## src/rtl/imem_loader.sv

```systemverilog
// rtl/imem_loader.sv - boot loader writing a byte stream into instruction RAM and holding the core in reset
// Optional checksum trailer byte enabled by defining LOADER_CHECKSUM_EN.
module imem_loader #(
   parameter logic [31:0] BASE_ADDR = 32'd0,
   parameter int          MAX_WORDS = 1024
) (
   input  logic        clk,
   input  logic        rst,
   input  logic        start,
   input  logic        byte_valid,
   input  logic [7:0]  byte_data,
   output logic        byte_ready,
   output logic        imem_we,
   output logic [31:0] imem_addr,
   output logic [31:0] imem_wdata,
   output logic        cpu_rst,
   output logic        busy,
   output logic        done,
   output logic        err
);

   typedef enum logic [2:0] {
      IDLE, LEN_HI, LEN_LO, DATA,
`ifdef LOADER_CHECKSUM_EN
      CSUM,
`endif
      DONE, ERR
   } state_t;

   localparam logic [16:0] MAX_LEN = 17'(MAX_WORDS);

   state_t      state, state_next;
   logic [15:0] words_left;
   logic [1:0]  byte_idx;
   logic [23:0] word;
   logic        accept;
   logic        can_start;
   logic [15:0] len_full;
   logic        len_bad;
`ifdef LOADER_CHECKSUM_EN
   logic [7:0]  csum;
`endif

   assign accept    = byte_valid && byte_ready;
   assign can_start = (state == IDLE) || (state == DONE) || (state == ERR);
   assign len_full  = {words_left[15:8], byte_data};
   assign len_bad   = (len_full == 16'd0) || ({1'b0, len_full} > MAX_LEN);

   assign done    = (state == DONE);
   assign err     = (state == ERR);
   assign cpu_rst = (state != DONE);
   assign busy    = byte_ready;

   always_ff @(posedge clk) begin
      if (rst) state <= IDLE;
      else     state <= state_next;
   end

   always_comb begin
      state_next = state;
      byte_ready = 1'b0;
      case (state)
         IDLE, DONE, ERR: begin
            if (start) state_next = LEN_HI;
         end
         LEN_HI: begin
            byte_ready = 1'b1;
            if (byte_valid) state_next = LEN_LO;
         end
         LEN_LO: begin
            byte_ready = 1'b1;
            if (byte_valid) state_next = len_bad ? ERR : DATA;
         end
         DATA: begin
            byte_ready = 1'b1;
            if (byte_valid && (byte_idx == 2'd3) && (words_left == 16'd1)) begin
`ifdef LOADER_CHECKSUM_EN
               state_next = CSUM;
`else
               state_next = DONE;
`endif
            end
         end
`ifdef LOADER_CHECKSUM_EN
         CSUM: begin
            byte_ready = 1'b1;
            if (byte_valid) state_next = (byte_data == csum) ? DONE : ERR;
         end
`endif
         default: state_next = IDLE;
      endcase
   end

   always_ff @(posedge clk) begin
      if (rst) begin
         imem_we    <= 1'b0;
         imem_addr  <= BASE_ADDR;
         imem_wdata <= 32'd0;
         words_left <= 16'd0;
         byte_idx   <= 2'd0;
         word       <= 24'd0;
`ifdef LOADER_CHECKSUM_EN
         csum       <= 8'd0;
`endif
      end else begin
         imem_we <= 1'b0;
         // address steps the cycle after each strobe so the strobe sees the current word's address
         if (imem_we) imem_addr <= imem_addr + 32'd4;
         case (state)
            LEN_HI: if (accept) words_left[15:8] <= byte_data;
            LEN_LO: if (accept) words_left[7:0]  <= byte_data;
            DATA: begin
               if (accept) begin
                  word     <= {word[15:0], byte_data};
                  byte_idx <= byte_idx + 2'd1;
`ifdef LOADER_CHECKSUM_EN
                  csum     <= csum ^ byte_data;
`endif
                  if (byte_idx == 2'd3) begin
                     imem_we    <= 1'b1;
                     imem_wdata <= {word, byte_data};
                     words_left <= words_left - 16'd1;
                  end
               end
            end
            default: ;
         endcase
         if (start && can_start) begin
            imem_addr  <= BASE_ADDR;
            byte_idx   <= 2'd0;
            words_left <= 16'd0;
`ifdef LOADER_CHECKSUM_EN
            csum       <= 8'd0;
`endif
         end
      end
   end

endmodule

```

## config.mk

```make
export PLATFORM = ihp-sg13g2
export DESIGN_NAME = imem_loader
export DESIGN_NICKNAME = d
export VERILOG_FILES = /design/src/rtl/imem_loader.sv
export SDC_FILE = /design/constraint.sdc
export NUM_CORES = 1
export LEC_CHECK = 0
export BUFFER_PORTS_ARGS = -buffer_cell sg13g2_buf_2
export CAP_MARGIN = 15
export CORE_MARGIN = 20
export CORE_UTILIZATION = 40
export CTS_BUF_LIST = sg13g2_buf_4 sg13g2_buf_8
export CTS_CLUSTER_DIAMETER = 60
export DETAILED_ROUTE_END_ITERATION = 12
export PLACE_DENSITY = 0.6
export SETUP_SLACK_MARGIN = 0.02
export SLEW_MARGIN = 10
export SYNTH_ARGS = -nofsm -noshare
export SYNTH_HDL_FRONTEND = slang
export SYNTH_SLANG_ARGS = --single-unit
```

## constraint.sdc

```tcl
create_clock -name clk -period 1.78 [get_ports clk]
set_input_delay 0.178 -clock clk [delete_from_list [all_inputs] [get_ports clk]]
set_output_delay 0.178 -clock clk [all_outputs]
set_load 0.03 [all_outputs]
```

# Yosys cells after proc, flatten, opt, wreduce, memory -nomap -nowiden
# Index checks and enable logic that the tools add are counted.
[totals] ff_bits=110 wordCells=63 input_bits=12
[classes] reduce_logical=20 eq_ne=16 n_bitwise=2 order_cmp=1 n_addsub=3 n_mux=13
[ops] cell="32-bit by 3-bit adder with 32-bit output (second input constant)" n=1
[ops] cell="16-bit 2-to-1 mux" n=2
[ops] cell="8-bit case mux with 2 select lines" n=2
[ops] cell="16-bit by 1-bit equality test with 1-bit output (second input constant)" n=1
[ops] cell="16-bit by 11-bit > comparator with 1-bit output (second input constant)" n=1
[ops] cell="16-bit zero test" n=1
[ops] cell="2-bit != test (second input constant)" n=8
[ops] cell="16-bit by 1-bit subtractor with 16-bit output (second input constant)" n=1
[ops] cell="3-bit 2-to-1 mux" n=5
[ops] cell="3-bit case mux with 4 select lines" n=1
[ops] cell="4-bit AND reduction" n=3
[ops] cell="3-bit OR reduction" n=3
[ops] cell="8-bit 2-to-1 mux" n=1
[ops] cell="3-bit by 2-bit equality test with 1-bit output (second input constant)" n=2
[ops] cell="3-bit equality test (second input constant)" n=2
[ops] cell="1-bit logical AND" n=4
[ops] cell="2-bit nonzero test" n=2
[ops] cell="3-bit by 1-bit equality test with 1-bit output (second input constant)" n=1
[ops] cell="3-bit zero test" n=1
[ops] cell="1-bit logical OR" n=3
[ops] cell="3-bit != test (second input constant)" n=1
[ops] cell="3-bit AND reduction" n=1
[ops] cell="2-bit by 1-bit adder with 2-bit output (second input constant)" n=1
[ops] cell="2-bit equality test (second input constant)" n=1
[ops] cell="4 further kinds" n=6

# Longest topological paths before layout
# Gate-level depths: netlist of the first run.
[depth] depth_word=6 depth_mapped=9 depth_no_buf=5

# Least setup slack after synthesis of the first run
# Ideal clock, no wire load.
[synth_timing] path_type="flip-flop to flip-flop" start="reg imem_addr[2]" end="reg imem_addr[31]" t_arrival_ps=1176 required_time_ps=1660 path_buffers=2 setup_slack_ps=484 path_stages_with_launch=8 setup_ps=120 path_cell_list="dfrbpq_1 -> nand4_1 -> buf_4 -> nor4_2 -> buf_8 -> nand4_1 -> xor2_1 -> nor2_2"
[synth_via] elab_chain_cells=1
[synth_lines] item="start: declaration" line_no="14" text="output logic [31:0] imem_addr,"
[synth_lines] item="start signal: assignment" line_no="108" text="if (imem_we) imem_addr <= imem_addr + 32'd4;"
[synth_lines] item="32-bit by 3-bit adder with 32-bit output" line_no="108"
# Every way passes these cells.
# A chain may end at the register's enable or synchronous reset.

# Worst setup path after layout of the first run
# Same ends and word-level chain as after synthesis.

==> results.sh, run 1 <==
export IMPL_tightest_slew_ns=0.407
export IMPL_finalHoldViolCount=0
export IMPL_fin_area_um2=11600
export IMPL_synthTopCellsByArea="dfrbpq_1, nand2_1, a21oi_1"
export IMPL_ys_ff_latch=108
export IMPL_synth_area_mux_share_pct=0.371
export IMPL_port_buffers=79
export IMPL_metal3_length_um=8110
export IMPL_die_h_um=196
export IMPL_drive_gt1_share_pct=12.9
export IMPL_power_mw=4.85
export IMPL_syn_to_final_growth_pct=18.9
export IMPL_wl_um=18500
export IMPL_critPathCaptureType="flip-flop"
export IMPL_ant_nets=0
export IMPL_drv_fanout=1
export IMPL_powerDensity_nw_per_um2=417
export IMPL_fin_ws_ns=0.302
export IMPL_synthDistinctLibCells=35
export IMPL_grtUsageTotal_pct=6.55
export IMPL_clock_skew_ns=0.00491
export IMPL_drtIter0Drc=212
export IMPL_dr_wl_metal4_um=235
export IMPL_placed_area_um2=11200
export IMPL_nWellTaps=0
export IMPL_clk_latency_ns=0.24
export IMPL_cp_data_required_time_ns=1.90
export IMPL_gp_congestion=0.522
export IMPL_fp_row_count=40
export IMPL_arrival_ns=1.59
export IMPL_fmaxAchievable_mhz=677
export IMPL_start_kind="flip-flop"
export IMPL_vias=4452
export IMPL_synthXorXnorAreaFrac_pct=4.89
export IMPL_synth_compound_area_share_pct=10.3
export IMPL_die_area_um2=38600
export IMPL_antenna_found_initial=0
export IMPL_dp_cells=791
export IMPL_h_tree_depth=4
export IMPL_hold_path_class="input port to flip-flop"
export IMPL_seq_area_frac_synth_pct=54.0
export IMPL_status="finished with violations"
export IMPL_period_share_pct=83.0
export IMPL_worstPathMaxFanout=6
export IMPL_start_util_pct=41.5
export IMPL_ir_drop_v=0.00571
export IMPL_grt_pass1_wl_um=29600
export IMPL_path_class="flip-flop to flip-flop"
export IMPL_diodes=0
export IMPL_vias_per_cell=5.48
export IMPL_layout_min_cycle_time_ns=1.48
export IMPL_cts_buffer_depth=2
export IMPL_synth_area_um2=9790
export IMPL_cts_resized_gates=0
export IMPL_synth_main_ff_cell="dfrbpq_1"
export IMPL_setup_viol=0
export IMPL_cts_buffers=17
export IMPL_firstDrtPassIters=4
export IMPL_wl_metal2_um=10100
export IMPL_grt_overflow=0
export IMPL_finalNonFillerCells=812
export IMPL_path_clk_slew_ns=0.03
export IMPL_cts_sinks=108
export IMPL_core_um2=23600
export IMPL_synth_top_area_share_pct=54.0
export IMPL_synth_cells=605
export IMPL_syn_area_per_cell_um2=16.2
export IMPL_grt_pass1_vias=4617
export IMPL_cts_hold_buf=0
export IMPL_violations="max-fanout violations"
export IMPL_slew_viol_final=0
export IMPL_pre_cts_ws_ns=0.308
export IMPL_root_buffer="buf_8"
export IMPL_synth_warnings=1
export IMPL_highest_layer="Metal4"
export IMPL_drc=0
export IMPL_fin_tns_setup_ns=0
export IMPL_yosys_area_top_type="dfrbpq_1"
export IMPL_die_x_um=196
export IMPL_ioPinCount=82
export IMPL_post_dp_hpwl_um=14300
export IMPL_cts_setup_buffers=0
export IMPL_drt_wirelength_per_cell_um=22.8
export IMPL_synthSimpleGateAreaFrac_pct=25.5
export IMPL_tritoncts="done"
export IMPL_cap_violations=0
export IMPL_rsz0062_at_grt="false"
export IMPL_slew_headroom_pct=83.8
export IMPL_grt_start_max_net_pins=17
export IMPL_p_leak_nw=788
export IMPL_synth_comb_area_leader="simple AND/OR/NAND/NOR gates"
export IMPL_final_nets=822
==> cells in the mapped netlist, drive strengths merged, types with 9 or more instances <==
cell type	n
dfrbpq	108
inv	9
nor3	12
xor2	27
and2	9
nand4	17
a21oi	68
nor2	58
o21ai	21
nand2	139
nor4	9
nand3	19
buf	48
a22oi	9
==> flip-flops by register name (all words and copies together), names as in the netlist <==
signal / count
byte_idx: 2
imem_addr: 30
imem_wdata: 32
imem_we: 1
state: 3
word: 24
words_left: 16
==> cell families (layout without fill, tap and decap cells) <==
kind of cell,count (synthesis),count (layout)
simple gates,298,298
mux,2,2
compound gates,105,105
other cells,2,110
flops,108,108
xor+xnor,33,33
buf+inv,57,156
==> metal layers <==
layer / GRT usage, % / vias up
Metal1: - / 2410
Metal2: 16.4 / 1998
Metal3: 10.5 / 44
Metal4: 0 / 0
Metal5: 0 / -
==> layout make-up <==
cell class	count	area [um^2]
Clock buffer	17	401
Tie cell	110	798
Sequential cell	108	5290
Inverter	9	49.0
Fill cell	1408	11900
Clock inverter	4	21.8
Timing Repair Buffer	126	1070
Multi-Input combinational cell	438	4020
==> cell usage in the layout, fill, tap and decap left out, drive strengths merged, types with 4 or more instances in the layout <==
cell type / count
a21oi: 68
a221oi: 4
a22oi: 9
and2: 9
and3: 5
buf: 143
dfrbpq: 108
inv: 13
nand2: 139
nand2b: 6
nand3: 19
nand3b: 5
nand4: 17
nor2: 58
nor2b: 8
nor3: 12
nor4: 9
o21ai: 21
or4: 5
tiehi: 108
xnor2: 6
xor2: 27
==> per-stage QoR <==
stage	util, %	hold WS (ns)
floorplan	-	0.273
detailed placement	47.6	0.289
global placement	47.6	0.286
global route	49.4	0.0951
CTS	49.4	0.0935
finish	49.4	0.105
==> critical path, cell delays in order, from the launching register on <==
cell and delay (ns):
dfrbpq_1 0.23, nand4_1 0.24, nor4_2 0.33, buf_1 0.21
nand4_1 0.15, xor2_1 0.15, nor2_2 0.05
==> report_power, final <==
part | switching, mW | internal (mW)
clock network | 0.587 | 0.704
registers | 0.0135 | 3.30
logic | 0.167 | 0.0765
==> worst paths after layout <==
path	start	cells after the start	to	slack [ns]
setup / recovery	imem_addr[2]	6	imem_addr[31]	0.30
hold / removal	rst	2	word[19]	0.11
setup reg to reg	imem_addr[2]	6	imem_addr[31]	0.30
hold reg to reg	word[17]	2	imem_wdata[25]	0.29
Note: power is estimated with default switching activity, not from simulation.
==> inputs of run 2 (changes only) <==
--- a/config.mk
+++ b/config.mk
@@ -12,7 +12,7 @@
 export CTS_BUF_LIST = sg13g2_buf_4 sg13g2_buf_8
 export CTS_CLUSTER_DIAMETER = 60
 export DETAILED_ROUTE_END_ITERATION = 12
-export PLACE_DENSITY = 0.6
+export PLACE_DENSITY = 0.63
 export SETUP_SLACK_MARGIN = 0.02
 export SLEW_MARGIN = 10
 export SYNTH_ARGS = -nofsm -noshare
==> constraint.sdc (replaced) <==
create_clock -name clk -period 1.32 [get_ports clk]
set_input_delay 0.132 -clock clk [delete_from_list [all_inputs] [get_ports clk]]
set_output_delay 0.132 -clock clk [all_outputs]
set_load 0.03 [all_outputs]
==> results.sh, run 2 (synthesized netlist as in run 1, its figures left out) <==
export IMPL_ioPinCount=82
export IMPL_grt_pass1_wl_um=29900
export IMPL_fp_row_count=40
export IMPL_cts_buffers=17
export IMPL_clk_latency_ns=0.24
export IMPL_reg_top3="imem_wdata (32), imem_addr (30), word (24)"
export IMPL_status="finished with violations"
export IMPL_hp_start="byte_data[2]"
export IMPL_post_dp_hpwl_um=14800
export IMPL_power_mw=6.55
export IMPL_tritoncts="done"
export IMPL_antenna_found_initial=0
export IMPL_largest_register="imem_wdata"
export IMPL_fin_ws_ns=0.0759
export IMPL_grt_start_max_net_pins=17
export IMPL_finalNonFillerCells=845
export IMPL_violations="max-fanout violations"
export IMPL_whs_path_depth=3
export IMPL_core_um2=23600
export IMPL_metal3_length_um=8530
export IMPL_ant_nets=0
export IMPL_grt_pass1_vias=4803
export IMPL_ff2ff_setup_slack_ns=0.08
export IMPL_drv_fanout=1
export IMPL_r2r_start="imem_addr[9]"
export IMPL_cts_hold_buf=0
export IMPL_ir_drop_v=0.0106
export IMPL_final_cell_mix="nand2_1, tiehi, dfrbpq_1, buf_2, a21oi_1"
export IMPL_dp_cells=815
export IMPL_arrival_ns=1.36
export IMPL_clock_skew_ns=0.00620
export IMPL_die_h_um=196
export IMPL_start_kind="flip-flop"
export IMPL_cts_buffer_depth=2
export IMPL_critPathCaptureType="flip-flop"
export IMPL_nWellTaps=0
export IMPL_path_class="flip-flop to flip-flop"
export IMPL_die_area_um2=38600
export IMPL_reg2regPathDepth=7
export IMPL_utilization_pct=50.8
export IMPL_wl_um=18800
export IMPL_root_buffer="buf_8"
export IMPL_final_nets=855
export IMPL_placed_area_um2=11400
export IMPL_drt_wirelength_per_cell_um=22.3
export IMPL_diodes=0
export IMPL_setup_viol=0
export IMPL_slew_viol_final=0
export IMPL_cap_violations=0
export IMPL_cts_sinks=108
export IMPL_drc=0
export IMPL_die_x_um=196
export IMPL_fin_area_um2=12000
export IMPL_hold_path_class="input port to flip-flop"
export IMPL_powerDensity_nw_per_um2=547
export IMPL_tightest_slew_ns=0.329
export IMPL_grtUsageTotal_pct=6.63
export IMPL_r2r_end="imem_addr[23]"
export IMPL_fin_tns_setup_ns=0
export IMPL_start_util_pct=41.5
export IMPL_cp_data_required_time_ns=1.44
export IMPL_pre_cts_ws_ns=-0.0147
export IMPL_syn_to_final_growth_pct=22.3
export IMPL_largest_register_ffs=32
export IMPL_worstPathMaxFanout=6
export IMPL_grt_overflow=0
export IMPL_port_buffers=79
export IMPL_vias=4507
export IMPL_drive_gt1_share_pct=14.9
export IMPL_fill_cells=1408
export IMPL_path_clk_slew_ns=0.03
export IMPL_final_common_cell="nand2_1"
export IMPL_dr_wl_metal4_um=249
export IMPL_fmaxAchievable_mhz=804
export IMPL_finalHoldViolCount=0
export IMPL_hold_slack_ns=0.103
export IMPL_slew_headroom_pct=86.9
export IMPL_drtIter0Drc=190
export IMPL_h_tree_depth=4
export IMPL_hold_path_endpoint="imem_wdata[2]"
export IMPL_gp_congestion=0.528
export IMPL_firstDrtPassIters=4
export IMPL_p_leak_nw=768
export IMPL_layout_min_cycle_time_ns=1.24
export IMPL_wl_metal2_um=10100
export IMPL_period_share_pct=94.2
export IMPL_vias_per_cell=5.33
[run 2: cell types whose count changed in the layout (fill, tap and decap cells not counted), sizes merged]
| cell | previous run | this run |
|---|---|---|
| buf | 143 | 176 |
[run 2: worst max-delay path by stage]
| stage | startpoint | endpoint | slack, ns | depth (start not counted) |
|---|---|---|---|---|
| after detailed placement | imem_addr[4] | imem_addr[13] | -0.01 | 6 |
| after floorplan | imem_addr[2] | imem_addr[31] | 0.02 | 7 |
| final | imem_addr[9] | imem_addr[23] | 0.08 | 7 |
| after global routing | imem_addr[9] | imem_addr[20] | -0.01 | 7 |
| after CTS | imem_addr[13] | imem_addr[28] | 0.02 | 5 |
| after global placement | imem_addr[13] | imem_addr[28] | 0.02 | 5 |
[run 2: final cells by class]
class	instances	area, um^2	share of cell area (%)
Sequential cell	108	5300	44.2
Multi-Input combinational cell	438	4050	33.8
Timing Repair Buffer	159	1360	11.4
Tie cell	110	798	6.67
Clock buffer	17	401	3.35
Inverter	9	49.0	0.409
Clock inverter	4	21.8	0.182
[run 2: report_power, final]
group / total (mW) / internal [mW] / switching (mW)
Clock: 1.73 / 0.949 / 0.782
Sequential: 4.48 / 4.46 / 0.0199
Combinational: 0.343 / 0.112 / 0.231
[run 2: metal layers]
metal	vias to the layer above	share of wire, %	global-route usage [%]
Metal3	50	45	10.9
Metal1	2481	-	-
Metal4	0	1.3	0
Metal2	1976	53	16.2
Metal5	-	0	0
[run 2: what timing repair did]
item                       4_1_cts  5_1_grt
pin swaps                        1        8
resized for setup                1       13
cloned                           0        0
setup buffers                    4        5
setup endpoints to repair        4       69
[run 2: critical path, stage by stage (launching register included)]
cell	delay, ns
dfrbpq_1	0.21
nand4_1	0.13
buf_2	0.12
nor4_2	0.16
buf_1	0.18
nand4_1	0.14
xor2_1	0.12
nor2_1	0.06
==> inputs of run 3 (changes only) <==
--- a/config.mk
+++ b/config.mk
@@ -12,7 +12,7 @@
 export CTS_BUF_LIST = sg13g2_buf_4 sg13g2_buf_8
 export CTS_CLUSTER_DIAMETER = 60
 export DETAILED_ROUTE_END_ITERATION = 12
-export PLACE_DENSITY = 0.63
+export PLACE_DENSITY = 0.6
 export SETUP_SLACK_MARGIN = 0.02
 export SLEW_MARGIN = 10
 export SYNTH_ARGS = -nofsm -noshare
==> constraint.sdc (replaced) <==
create_clock -name clk -period 1.5 [get_ports clk]
set_input_delay 0.15 -clock clk [delete_from_list [all_inputs] [get_ports clk]]
set_output_delay 0.15 -clock clk [all_outputs]
set_load 0.03 [all_outputs]
==> results.sh, run 3 (synthesized netlist as in run 1, its figures left out) <==
export IMPL_port_buffers=79
export IMPL_fin_tns_setup_ns=0
export IMPL_tightest_slew_ns=0.364
export IMPL_clk_latency_ns=0.24
export IMPL_busiest_layer="Metal2"
export IMPL_finalHoldViolCount=0
export IMPL_die_x_um=196
export IMPL_clock_skew_ns=0.0104
export IMPL_firstDrtPassIters=4
export IMPL_grt_metal3_usage_pct=10.4
export IMPL_critPathCaptureType="flip-flop"
export IMPL_syn_to_final_growth_pct=20.0
export IMPL_core_um2=23600
export IMPL_cp_data_required_time_ns=1.61
export IMPL_reg_top3="imem_wdata (32), imem_addr (30), word (24)"
export IMPL_powerDensity_nw_per_um2=490
export IMPL_ant_nets=0
export IMPL_tritoncts="done"
export IMPL_p_leak_nw=777
export IMPL_path_cells="nand4_1, nor4_1, nand4_1, xor2_1, nor2_1"
export IMPL_antenna_found_initial=0
export IMPL_hp_start="byte_data[2]"
export IMPL_cts_hold_buf=0
export IMPL_whs_path_depth=3
export IMPL_rsz0062_at_grt="false"
export IMPL_drive_gt1_share_pct=13.4
export IMPL_fill_cells=1425
export IMPL_hold_path_class="input port to flip-flop"
export IMPL_power_mw=5.76
export IMPL_path_clk_slew_ns=0.03
export IMPL_r2r_end="imem_addr[30]"
export IMPL_grt_overflow=0
export IMPL_status="finished with violations"
export IMPL_cts_sinks=108
export IMPL_fp_row_count=40
export IMPL_slew_headroom_pct=85.5
export IMPL_h_tree_depth=4
export IMPL_max_stage_delay_ns=0.37
export IMPL_die_area_um2=38600
export IMPL_start_util_pct=41.5
export IMPL_start_kind="flip-flop"
export IMPL_root_buffer="buf_8"
export IMPL_diodes=0
export IMPL_fmaxAchievable_mhz=764
export IMPL_final_cell_mix="nand2_1, dfrbpq_1, tiehi, buf_2, a21oi_1"
export IMPL_regArea_um2=5290
export IMPL_cts_buffer_depth=2
export IMPL_grt_util_metal4_pct=0
export IMPL_cap_violations=0
export IMPL_post_dp_hpwl_um=14400
export IMPL_grtUsagemetal2_pct=17.3
export IMPL_hold_path_endpoint="imem_wdata[2]"
export IMPL_grt_pass1_vias=4631
export IMPL_worstPathMaxFanout=5
export IMPL_largest_register="imem_wdata"
export IMPL_r2r_start="imem_addr[20]"
export IMPL_drtIter0Drc=217
export IMPL_largest_register_ffs=32
export IMPL_path_class="flip-flop to flip-flop"
export IMPL_cts_buffers=17
export IMPL_arrival_ns=1.42
export IMPL_ir_drop_v=0.0360
export IMPL_gp_congestion=0.523
export IMPL_slew_viol_final=0
export IMPL_ff2ff_setup_slack_ns=0.19
export IMPL_drc=0
export IMPL_drt_wirelength_per_cell_um=22.6
export IMPL_nWellTaps=0
export IMPL_worst_path_max_delay_cell="nor4_1"
export IMPL_die_h_um=196
export IMPL_multi_input_area_um2=4020
export IMPL_period_share_pct=87.3
export IMPL_grtUsageTotal_pct=6.74
export IMPL_final_common_cell="nand2_1"
export IMPL_reg2regPathDepth=5
export IMPL_layout_min_cycle_time_ns=1.31
export IMPL_vias=4400
export IMPL_drv_fanout=1
export IMPL_path_common_cell="nand4_1"
export IMPL_startpoint="imem_addr[20]"
export IMPL_grt_start_max_net_pins=17
export IMPL_setup_viol=0
export IMPL_grt_pass1_wl_um=30300
export IMPL_violations="max-fanout violations"
export IMPL_ioPinCount=82
export IMPL_wl_um=18600
export IMPL_final_nets=832
export IMPL_vias_per_cell=5.35
[run 3: cell count changes in the layout (fill, tap and decap cells not counted), sizes merged]
cell  before  now
buf      176  153
[run 3: how the worst max path moves through the flow]
| stage | end | slack, ns |
|---|---|---|
| global route | imem_addr[30] | 0.05 |
| global placement | imem_addr[30] | 0.18 |
| CTS | imem_addr[13] | 0.11 |
| finish | imem_addr[30] | 0.19 |
| detailed placement | imem_addr[13] | 0.14 |
| floorplan | imem_addr[31] | 0.20 |
[run 3: layout make-up]
| cell class | count | area share [%] |
|---|---|---|
| sequential | 108 | 45.0 |
| timing repair buffer | 136 | 10.0 |
| tie | 110 | 6.79 |
| clock buffer | 17 | 3.41 |
| multi-input combinational | 438 | 34.2 |
| inverter | 9 | 0.417 |
| clock inverter | 4 | 0.185 |
[run 3: metrics by stage]
step	utilization [%]	cells	cell area [um^2]	hold slack [ns]	setup WS (ns)
5_1_grt	49.8	822	11800	0.115	0.0461
2_1_floorplan	-	713	10600	0.256	0.204
6_report	49.8	822	11800	0.114	0.191
3_5_place_dp	47.9	798	11300	0.291	0.139
3_3_place_gp	47.9	798	11300	0.286	0.176
4_1_cts	49.7	819	11700	0.102	0.111
[run 3: power by group]
group	internal, mW	total, mW	switching [mW]
registers	3.92	3.94	0.0174
clock network	0.835	1.53	0.698
logic	0.0907	0.287	0.196
total	4.85	5.76	0.912
[run 3: worst max-delay path, delay by kind of cell (launching register included)]
family        cells  cell delay [ns]
flops             1             0.23
simple gates      4             0.82
xor+xnor          1             0.13
[run 3: timing repair]
| item | CTS | global route |
|---|---|---|
| setup buffers | 0 | 3 |
| endpoints found under the setup margin | 0 | 8 |
| resized for setup | 0 | 1 |
[run 3: routing by layer]
metal   wire, um  vias up
Metal4       190        0
Metal5         0        -
Metal3      8230       37
Metal2     10200     1929
Metal1         -     2434
